## src/rtl/mem_stage.sv

```systemverilog
// Memory-stage controller for the 64-bit LEGv8 pipeline.
// Holds the EX/MEM register, resolves branches, runs the data-memory
// req/ack handshake with a bounded wait, and fills the MEM/WB register.
//
// state | meaning
// ------+-------------------------------------------------------------
// IDLE  | EX/MEM holds no outstanding memory access; dm_req low
// BUSY  | EX/MEM holds a load/store waiting for dm_ack (or timeout)
module mem_stage #(
  parameter int N       = 64,
  parameter int TIMEOUT = 16
) (
  input  logic         clk,
  input  logic         reset,
  input  logic         valid_E,
  input  logic [N-1:0] aluResult_E,
  input  logic [N-1:0] writeData_E,
  input  logic [N-1:0] PCBranch_E,
  input  logic         zero_E,
  input  logic         MemRead_E,
  input  logic         MemWrite_E,
  input  logic         Branch_E,
  input  logic         RegWrite_E,
  input  logic         MemtoReg_E,
  input  logic [4:0]   rd_E,
  output logic         stall_M,
  output logic         PCSrc_M,
  output logic [N-1:0] PCBranch_M,
  output logic         dm_req,
  output logic         dm_we,
  output logic [N-1:0] dm_addr,
  output logic [N-1:0] dm_wdata,
  input  logic [N-1:0] dm_rdata,
  input  logic         dm_ack,
  output logic         valid_W,
  output logic         RegWrite_W,
  output logic         MemtoReg_W,
  output logic [N-1:0] readData_W,
  output logic [N-1:0] aluResult_W,
  output logic [4:0]   rd_W,
  output logic         err_M
);

  localparam int CW = $clog2(TIMEOUT);

  typedef enum logic {IDLE = 1'b0, BUSY = 1'b1} state_t;

  state_t        state, state_nxt;
  logic [CW-1:0] wait_cnt, wait_cnt_nxt;

  logic         valid_M;
  logic [N-1:0] aluResult_M;
  logic [N-1:0] writeData_M;
  logic         zero_M;
  logic         MemRead_M;
  logic         MemWrite_M;
  logic         Branch_M;
  logic         RegWrite_M;
  logic         MemtoReg_M;
  logic [4:0]   rd_M;

  logic busy;
  logic timeout;
  logic memop_E;
  logic load_done;

  assign busy    = (state == BUSY);
  assign memop_E = valid_E & (MemRead_E | MemWrite_E);
  // Counter only advances while stalled, so it tops out at TIMEOUT-1.
  assign timeout = busy & (wait_cnt == CW'(TIMEOUT - 1)) & ~dm_ack;
  assign stall_M = busy & ~dm_ack & ~timeout;
  // Read+write together behaves as a store, so only a pure read returns data.
  assign load_done = busy & dm_ack & MemRead_M & ~MemWrite_M;

  assign PCSrc_M  = valid_M & Branch_M & zero_M;
  assign dm_req   = busy;
  assign dm_we    = busy & MemWrite_M;
  assign dm_addr  = busy ? aluResult_M : '0;
  assign dm_wdata = busy ? writeData_M : '0;

  // EX/MEM register: loads whenever the stage is not stalled.
  always_ff @(posedge clk) begin
    if (reset) begin
      valid_M     <= 1'b0;
      aluResult_M <= '0;
      writeData_M <= '0;
      PCBranch_M  <= '0;
      zero_M      <= 1'b0;
      MemRead_M   <= 1'b0;
      MemWrite_M  <= 1'b0;
      Branch_M    <= 1'b0;
      RegWrite_M  <= 1'b0;
      MemtoReg_M  <= 1'b0;
      rd_M        <= '0;
    end else if (!stall_M) begin
      valid_M     <= valid_E;
      aluResult_M <= aluResult_E;
      writeData_M <= writeData_E;
      PCBranch_M  <= PCBranch_E;
      zero_M      <= zero_E;
      MemRead_M   <= MemRead_E;
      MemWrite_M  <= MemWrite_E;
      Branch_M    <= Branch_E;
      RegWrite_M  <= RegWrite_E;
      MemtoReg_M  <= MemtoReg_E;
      rd_M        <= rd_E;
    end
  end

  // State and wait-counter registers.
  always_ff @(posedge clk) begin
    if (reset) begin
      state    <= IDLE;
      wait_cnt <= '0;
    end else begin
      state    <= state_nxt;
      wait_cnt <= wait_cnt_nxt;
    end
  end

  // Next state: BUSY tracks "EX/MEM holds an unfinished memop".
  always_comb begin
    state_nxt    = state;
    wait_cnt_nxt = '0;
    if (stall_M) begin
      state_nxt    = BUSY;
      wait_cnt_nxt = wait_cnt + 1'b1;
    end else if (memop_E) begin
      state_nxt = BUSY;
    end else begin
      state_nxt = IDLE;
    end
  end

  // MEM/WB register: real instruction on free edges, bubble while stalled.
  always_ff @(posedge clk) begin
    if (reset || stall_M) begin
      valid_W     <= 1'b0;
      RegWrite_W  <= 1'b0;
      MemtoReg_W  <= 1'b0;
      readData_W  <= '0;
      aluResult_W <= '0;
      rd_W        <= '0;
    end else begin
      valid_W     <= valid_M;
      RegWrite_W  <= RegWrite_M & ~timeout;
      MemtoReg_W  <= MemtoReg_M;
      readData_W  <= load_done ? dm_rdata : '0;
      aluResult_W <= aluResult_M;
      rd_W        <= rd_M;
    end
  end

  // Sticky timeout flag, cleared only by reset.
  always_ff @(posedge clk) begin
    if (reset) begin
      err_M <= 1'b0;
    end else if (timeout) begin
      err_M <= 1'b1;
    end
  end

endmodule

```

## config.mk

```make
export PLATFORM = asap7
export DESIGN_NAME = mem_stage
export DESIGN_NICKNAME = d
export VERILOG_FILES = /design/src/rtl/mem_stage.sv
export SDC_FILE = /design/constraint.sdc
export NUM_CORES = 1
export LEC_CHECK = 0
export BUFFER_PORTS_ARGS = -buffer_cell BUFx2_ASAP7_75t_R
export CORE_MARGIN = 2
export CORE_UTILIZATION = 40
export CORNER = BC
export CTS_CLUSTER_SIZE = 28
export DETAILED_ROUTE_END_ITERATION = 16
export PLACE_DENSITY = 0.68
export SETUP_SLACK_MARGIN = 40.0
export SLEW_MARGIN = 20
export SYNTH_ARGS = -nofsm -noshare
export SYNTH_HDL_FRONTEND = slang
export SYNTH_SLANG_ARGS = --single-unit
```

## constraint.sdc

```tcl
# times in ps, capacitances in fF
create_clock -name clk -period 235 [get_ports clk]
set_input_delay 47 -clock clk [delete_from_list [all_inputs] [get_ports clk]]
set_output_delay 47 -clock clk [all_outputs]
set_load 2 [all_outputs]
```

# ---- After elaboration in Yosys (flattened, before gate mapping)
# Cells that the tools add are included.
dict set report word_totals {
  input_bits 271
  out_inout_bits 333
  wordCells 47
  register_bits 346
}
dict set report op_classes {
  reduce_logical 3
  eq_ne 1
  add_sub_neg 1
  bitwise 18
  mux 4
}
# cell count
set ops {}
lappend ops {{$mux 64} 2}
lappend ops {{$and 1x1->1} 12}
lappend ops {{$not 1->1} 5}
lappend ops {{$add 4x1->4 const B} 1}
lappend ops {{$eq 4x4->1 const B} 1}
lappend ops {{$reduce_or 2->1} 2}
lappend ops {{$mux 1} 2}
lappend ops {{$logic_or 1x1->1} 1}
lappend ops {{$or 1x1->1} 1}

# ---- Depth between registers and ports, before layout
# Gate-level depths: netlist (run 1).
dict set report logic_depth {
  ltp_word 7
  depth_mapped 7
  mapped_depth_nobuf 4
}

# ---- Worst setup path after synthesis (run 1)
# No wires, ideal clock.
dict set report synth_path {
  kind {reg-to-output}
  from {register wait_cnt[0]}
  to {output stall_M}
  arrival_ps 136.0
  stages_incl_launch_ff 6
  slack_ps 52.0
  path_cell_list {DFFHQNx1 > OR4x1 > BUFx6f > NAND2x2 > BUFx6f > INVx2}
}
dict set report synth_between {
  elab_chain_cells 5
}
# element line
set synth_lines {}
lappend synth_lines {{start: declaration} 49} ;# logic [CW-1:0] wait_cnt, wait_cnt_nxt;
lappend synth_lines {{start signal: assignment} 117} ;# wait_cnt <= wait_cnt_nxt;
lappend synth_lines {{$eq 4x4->1} 70} ;# assign timeout = busy & (wait_cnt == CW'(TIMEOUT - 1)) & ~dm_ack;
lappend synth_lines {{$and 1x1->1 (2 in a row)} 70}
lappend synth_lines {{$not 1->1} 71} ;# assign stall_M = busy & ~dm_ack & ~timeout;
lappend synth_lines {{$and 1x1->1} 71}
lappend synth_lines {{end: declaration} 26} ;# output logic stall_M,
# No other way between the ends.

# ---- Final worst setup path (run 1)
dict set report layout_path {
  from {register state, in the netlist dm_req}
  to {output dm_wdata[24]}
}
dict set report layout_between {
  elab_chain_cells 1
}
# element line
set layout_lines {}
lappend layout_lines {{start: declaration} 48} ;# state_t state, state_nxt;
lappend layout_lines {{start signal: assignment} 116} ;# state <= state_nxt;
lappend layout_lines {{$mux 64} 79} ;# assign dm_wdata = busy ? writeData_M : '0;
lappend layout_lines {{end: declaration} 32} ;# output logic [N-1:0] dm_wdata,
# No other way between the ends.

==> impl_metrics.json, run 1 <==
{
  "outcome": "finished, violations left",
  "violations": "negative setup slack",
  "end_kind": "output port",
  "nNetsFinal": 2424,
  "cp_max_fo": 8,
  "numCtsBuffers": 19,
  "ys_seq_area_share_pct": 51.99,
  "vias": 15300,
  "clk_pin_slew_worst_paths_ps": 15,
  "die_h_um": 26.03,
  "async_flop_share_pct": 0,
  "die-width_um": 26.03,
  "drive_above_1_share_pct": 49.33,
  "skew_ps": 7.459,
  "final.setup.tns_ps": -2152,
  "synth-main-ff-cell": "DFFHQNx1",
  "core_um2": 473.6,
  "hold_class": "input port to register",
  "setup_violations": 129,
  "initial_core_util_pct": 40.98,
  "slowest_delay_ps": 56,
  "first_pass_iters": 5,
  "criticalPathCategory": "register to output port",
  "stdcell_area_um2": 257.0,
  "synth.most_common_cell": "DFFHQNx1",
  "critical_path.slowest_cell": "DFFHQNx3",
  "placed_area_um2": 236.6,
  "hold_viol": 0,
  "place.gp.congestion": 0.5631,
  "port_buffers": 603,
  "grt_max_degree": 116,
  "path_cells": "BUFx6f, BUFx3, BUFx6f, NOR2x2, BUFx6f",
  "synthDistinctLibCells": 24,
  "yosys.area.top_type": "DFFHQNx1",
  "rsz0062_at_grt": "yes",
  "syn-num-nets": 1773,
  "rows": 80,
  "max_freq_mhz": 3880,
  "track_usage_pct": 10.04,
  "cts_tree": "done",
  "drv_cap": 0,
  "cts-root-buf": "BUFx8",
  "total_power_mw": 4.779,
  "required_ps": 188,
  "syn-cell-area_um2": 194.1,
  "drtAntennaViolNets": 0,
  "dieArea_um2": 677.4,
  "hpwl_um": 4538,
  "ios": 604,
  "synth-seq-cells": 346,
  "worst_setup_path_start_kind": "register",
  "synth_xor_area_share_pct": 0.08264,
  "cpMostUsedCell": "BUFx6f",
  "synth_top_area_share_pct": 51.99,
  "utilization_pct": 54.27,
  "synthTopCellsByArea": "DFFHQNx1, OA211x2, AO21x1",
  "syn_avg_cell_area_um2": 0.1292,
  "synth_compound_area_share_pct": 21.82,
  "worst-path-buf-inv": 4,
  "m2_length_um": 2067,
  "syn2layout_area_growth_pct": 32.43,
  "syn_inst": 1502,
  "via_per_inst": 6.581,
  "worst_slack_ps": -22.76,
  "cts_sinks": 346,
  "slew_headroom_pct": 45.19,
  "yosys.area_share.simple_pct": 12.58,
  "wl_m3_um": 2487,
  "grt_pass1_wl_um": 8567,
  "drc": 0,
  "cp.arrival_ps": 211,
  "grt_overflow": 0,
  "synth_commonest_cells": "DFFHQNx1, INVx1, AO21x1",
  "tightest_slew_ps": 175.4,
  "yosys_warnings": 1,
  "finalCritPeriodShare_pct": 109.7,
  "place_ws_ps": 26.16,
  "peakVddDrop_uv": 15420,
  "timing.final.max_slew_violations": 0,
  "avgRoutedWirePerCell_um": 2.605,
  "synth_adder_area_share_pct": 0,
  "htree_levels": 1,
  "routed_wl_um": 6057,
  "crit_family": "buffers and inverters",
  "clock_path_buffers": 3,
  "drtIter0Drc": 330,
  "power.leakage_nw": 156.8,
  "first_global_vias": 14210,
  "clkLatencyLatePin_ps": 69,
  "min_period_ps": 257.8,
  "m4_length_um": 1019,
  "synth_comb_area_leader": "compound AO/OA/AOI/OAI gates",
  "powerDensity_nw_per_um2": 18590,
  "antenna_cells": 0
}
cells in the final DEF, fill, tap and decap left out, types with 2 or more instances in the layout:
| master | synthesis | layout |
|---|---|---|
| INVx5 | 0 | 2 |
| BUFx4 | 0 | 2 |
| OR3x1 | 4 | 4 |
| AND3x1 | 2 | 2 |
| BUFx12f | 1 | 17 |
| NOR2x1 | 200 | 194 |
| AND2x2 | 64 | 64 |
| BUFx4f | 16 | 8 |
| AO21x1 | 205 | 204 |
| BUFx8 | 0 | 3 |
| BUFx2 | 61 | 647 |
| OA21x2 | 2 | 2 |
| BUFx3 | 27 | 60 |
| BUFx16f | 0 | 16 |
| NOR2x2 | 1 | 7 |
| INVx1 | 345 | 344 |
| DFFHQNx1 | 346 | 345 |
| BUFx24 | 0 | 3 |
| INVx3 | 0 | 4 |
| BUFx6f | 15 | 19 |
| OA211x2 | 204 | 204 |
registers in the layout (all words and copies together) (netlist names), 4 cells and up:
name and flops:
wait_cnt 4, PCBranch_M 64, readData_W 64, writeData_M 64, aluResult_M 64, rd_W 5, rd_M 5, aluResult_W 64
final timing paths:
path                         from         endpoint  slack, ps  depth (start not counted)
hold reg to reg   aluResult_M[52]  aluResult_W[52]         36                          1
setup reg to reg      wait_cnt[3]   PCBranch_M[30]          5                          7
setup / recovery           dm_req     dm_wdata[24]        -23                          5
hold / removal       dm_rdata[11]   readData_W[11]          3                          3
routing by layer:
metal	share of wire, %	track usage [%]
M2	34	20.33
M3	41	18.17
M4	17	6.833
M5	8.0	4.539
M6	0	0
M7	0	0
through the flow:
stage               hold WS, ps  cells
floorplan                 34.96   1502
CTS                    0.001665   2303
finish                    3.404   2325
global route            0.02216   2325
global placement          36.78   2183
detailed placement        36.41   2183
power by group:
part           internal (mW)  switching [mW]
sequential              2.34          0.0780
clock                  0.837           0.797
combinational          0.409           0.322
total                   3.58            1.20
layout make-up:
type,instances,area [µm²]
Clock inverter,6,0.7727
Multi-Input combinational cell,690,67.29
Inverter,346,15.18
Sequential cell,346,100.9
Tap cell,160,4.666
Timing Repair Buffer,750,61.25
Clock buffer,27,6.940
Fill cell,2306,216.5
worst reg2reg max path, stage by stage, from the launching register on:
cell and delay [ps]:
DFFHQNx1 41, OR4x2 37, BUFx3 16, BUFx6f 14, BUFx12f 16, BUFx12f 21
AO21x1 54, OA211x2 27
cell families (layout without fill, tap and decap cells):
| kind of cell | Yosys count | after routing |
|---|---|---|
| buf+inv | 466 | 1129 |
| compound gates | 414 | 414 |
| flops | 346 | 346 |
| simple gates | 275 | 275 |
| xor+xnor | 1 | 1 |
what timing repair did:
action | CTS | global route
gates resized for setup | 90 | 25
pin swaps | 3 | 56
endpoints found under the hold margin | 68 | 12
cloned | 5 | 6
setup endpoints to repair | 312 | 408
hold buffers | 72 | 12
setup buffers | 10 | 4
Power figures use the tool's default switching activity.
==> run 2: changes to the inputs <==
--- a/config.mk
+++ b/config.mk
@@ -6,12 +6,12 @@
 export NUM_CORES = 1
 export LEC_CHECK = 0
 export BUFFER_PORTS_ARGS = -buffer_cell BUFx2_ASAP7_75t_R
-export CORE_MARGIN = 2
+export CORE_MARGIN = 2.5
 export CORE_UTILIZATION = 40
 export CORNER = BC
 export CTS_CLUSTER_SIZE = 28
 export DETAILED_ROUTE_END_ITERATION = 16
-export PLACE_DENSITY = 0.68
+export PLACE_DENSITY = 0.79
 export SETUP_SLACK_MARGIN = 40.0
 export SLEW_MARGIN = 20
 export SYNTH_ARGS = -nofsm -noshare
==> constraint.sdc (replaced) <==
# times in ps, capacitances in fF
create_clock -name clk -period 241 [get_ports clk]
set_input_delay 48.2 -clock clk [delete_from_list [all_inputs] [get_ports clk]]
set_output_delay 48.2 -clock clk [all_outputs]
set_load 2 [all_outputs]
==> run 2 against run 1 <==
  * The run still ends with negative setup slack unresolved
  * Hold slack gained 2.3 ps
  * Utilization is 2.3 points higher
  * Worst setup slack better by 3.6 ps
  * Global-route usage is 0.082 points higher
  * Wire length increased by 12%
  * Cell area up 4.5%
  * Flip-flop and latch count is the same
  * Cell count is 3.7% higher
  * Critical path type unchanged
  * Largest power group unchanged
  * Highest routed layer is now M6
==> impl_metrics.json, run 2 (synthesis results as in run 1) <==
{
  "wl_m3_um": 2940,
  "cts_tree": "done",
  "fillers": 1961,
  "worst_setup_path_start_kind": "register",
  "worst_slack_ps": -19.12,
  "drtAntennaViolNets": 0,
  "drive_above_1_share_pct": 51.56,
  "rsz0062_at_grt": "yes",
  "total_power_mw": 4.686,
  "mostFrequentLayoutCells": "BUFx2, DFFHQNx1, INVx1",
  "die-width_um": 27.03,
  "place.gp.congestion": 0.5522,
  "nNetsFinal": 2509,
  "holdPathStages": 3,
  "htree_levels": 1,
  "m2_length_um": 2134,
  "ios": 604,
  "vias": 16360,
  "hold_class": "input port to register",
  "cp.arrival_ps": 212,
  "setup_violations": 128,
  "violations": "negative setup slack",
  "timing.final.max_slew_violations": 0,
  "grt_pass1_wl_um": 9269,
  "antenna_cells": 0,
  "instances_no_fill": 2410,
  "peakVddDrop_uv": 18650,
  "drv_cap": 0,
  "core_um2": 474.7,
  "via_per_inst": 6.790,
  "dp_cells": 2192,
  "cts_sinks": 346,
  "outcome": "finished, violations left",
  "slew_headroom_pct": 56.41,
  "routed_wl_um": 6759,
  "syn2layout_area_growth_pct": 38.44,
  "rows": 80,
  "first_pass_iters": 5,
  "clkLatencyLatePin_ps": 70,
  "hpwl_um": 4796,
  "finalCritPeriodShare_pct": 107.9,
  "regToRegSetupSlack_ps": 20,
  "drtIter0Drc": 469,
  "skew_ps": 9.302,
  "track_usage_pct": 10.13,
  "numCtsBuffers": 18,
  "dieArea_um2": 730.4,
  "hold_viol": 0,
  "cp_max_fo": 7,
  "max_freq_mhz": 3844,
  "required_ps": 193,
  "port_buffers": 603,
  "cts-root-buf": "BUFx8",
  "tightest_slew_ps": 139.5,
  "power.leakage_nw": 172.7,
  "end_kind": "output port",
  "final_common_cell": "BUFx2",
  "ff2ff_path_depth": 9,
  "grt_max_degree": 82,
  "first_global_vias": 15210,
  "die_h_um": 27.03,
  "powerDensity_nw_per_um2": 17440,
  "drc": 0,
  "clk_pin_slew_worst_paths_ps": 15,
  "criticalPathCategory": "register to output port",
  "min_period_ps": 260.1,
  "clock_path_buffers": 3,
  "holdWs_ps": 5.695,
  "m4_length_um": 1031,
  "grt_overflow": 0,
  "initial_core_util_pct": 40.88,
  "avgRoutedWirePerCell_um": 2.805
}
-- run 2: cell count changes in the layout (fill, tap and decap cells not counted), moves of 6 or more --
| cell | before | now |
|---|---|---|
| BUFx2 | 647 | 678 |
| BUFx3 | 60 | 79 |
| NOR2x1 | 194 | 188 |
| BUFx6f | 19 | 35 |
| BUFx12f | 17 | 36 |
| NOR2x2 | 7 | 13 |
-- run 2: power by group --
group	leakage (nW)	total, mW	internal [mW]	switching (mW)
sequential	55.9	2.35	2.27	0.0792
clock	6.98	1.57	0.773	0.793
combinational	110	0.767	0.435	0.331
-- run 2: what timing repair did --
action,4_1_cts,5_1_grt
cloned,5,17
hold endpoints to repair,67,0
endpoints found under the setup margin,310,356
gates resized for setup,83,121
setup buffers,16,18
pin swaps,4,42
hold buffers,130,0
-- run 2: cell type report --
type	instances	area (µm²)	area share [%]
flip-flops and latches	346	100.9	37.57
repair buffers	836	72.39	26.94
well taps	160	4.666	1.736
inverters	346	15.18	5.649
clock buffers	25	6.459	2.404
multi-input cells	690	67.64	25.17
clock inverters	7	1.414	0.5264
-- run 2: layer usage --
| metal | global-route usage [%] | share of wire (%) | vias up |
|---|---|---|---|
| M7 | 0 | 0 | - |
| M6 | 0 | 0.15 | 0 |
| M5 | 5.718 | 9.5 | 8 |
| M4 | 5.984 | 15 | 382 |
| M3 | 18.90 | 43 | 1488 |
| M2 | 19.52 | 32 | 8331 |
| M1 | - | - | 6154 |
-- run 2: worst paths after layout --
path	from	to
setup / recovery	dm_req	dm_addr[8]
hold / removal	valid_E	dm_req
setup reg to reg	wait_cnt[3]	writeData_M[47]
hold reg to reg	rd_M[0]	rd_W[0]
-- run 2: worst max-delay path, stage by stage, from the launching register on --
cell and delay (ps):
DFFHQNx3 53, BUFx12f 19, BUFx12f 14, BUFx6f 15, BUFx12f 13, NOR2x1 9, BUFx3 15
-- run 2: per-stage QoR --
stage               setup TNS [ps]  instance area, µm²  util, %  setup slack, ps
finish                       -1817               268.7    56.60           -19.12
CTS                          -1865               259.2    54.60           -17.24
global route                 -2587               268.7    56.60           -24.83
floorplan                        0               194.1        -            56.76
detailed placement               0               236.9    49.91            29.23
global placement                 0               236.9    49.91            37.51
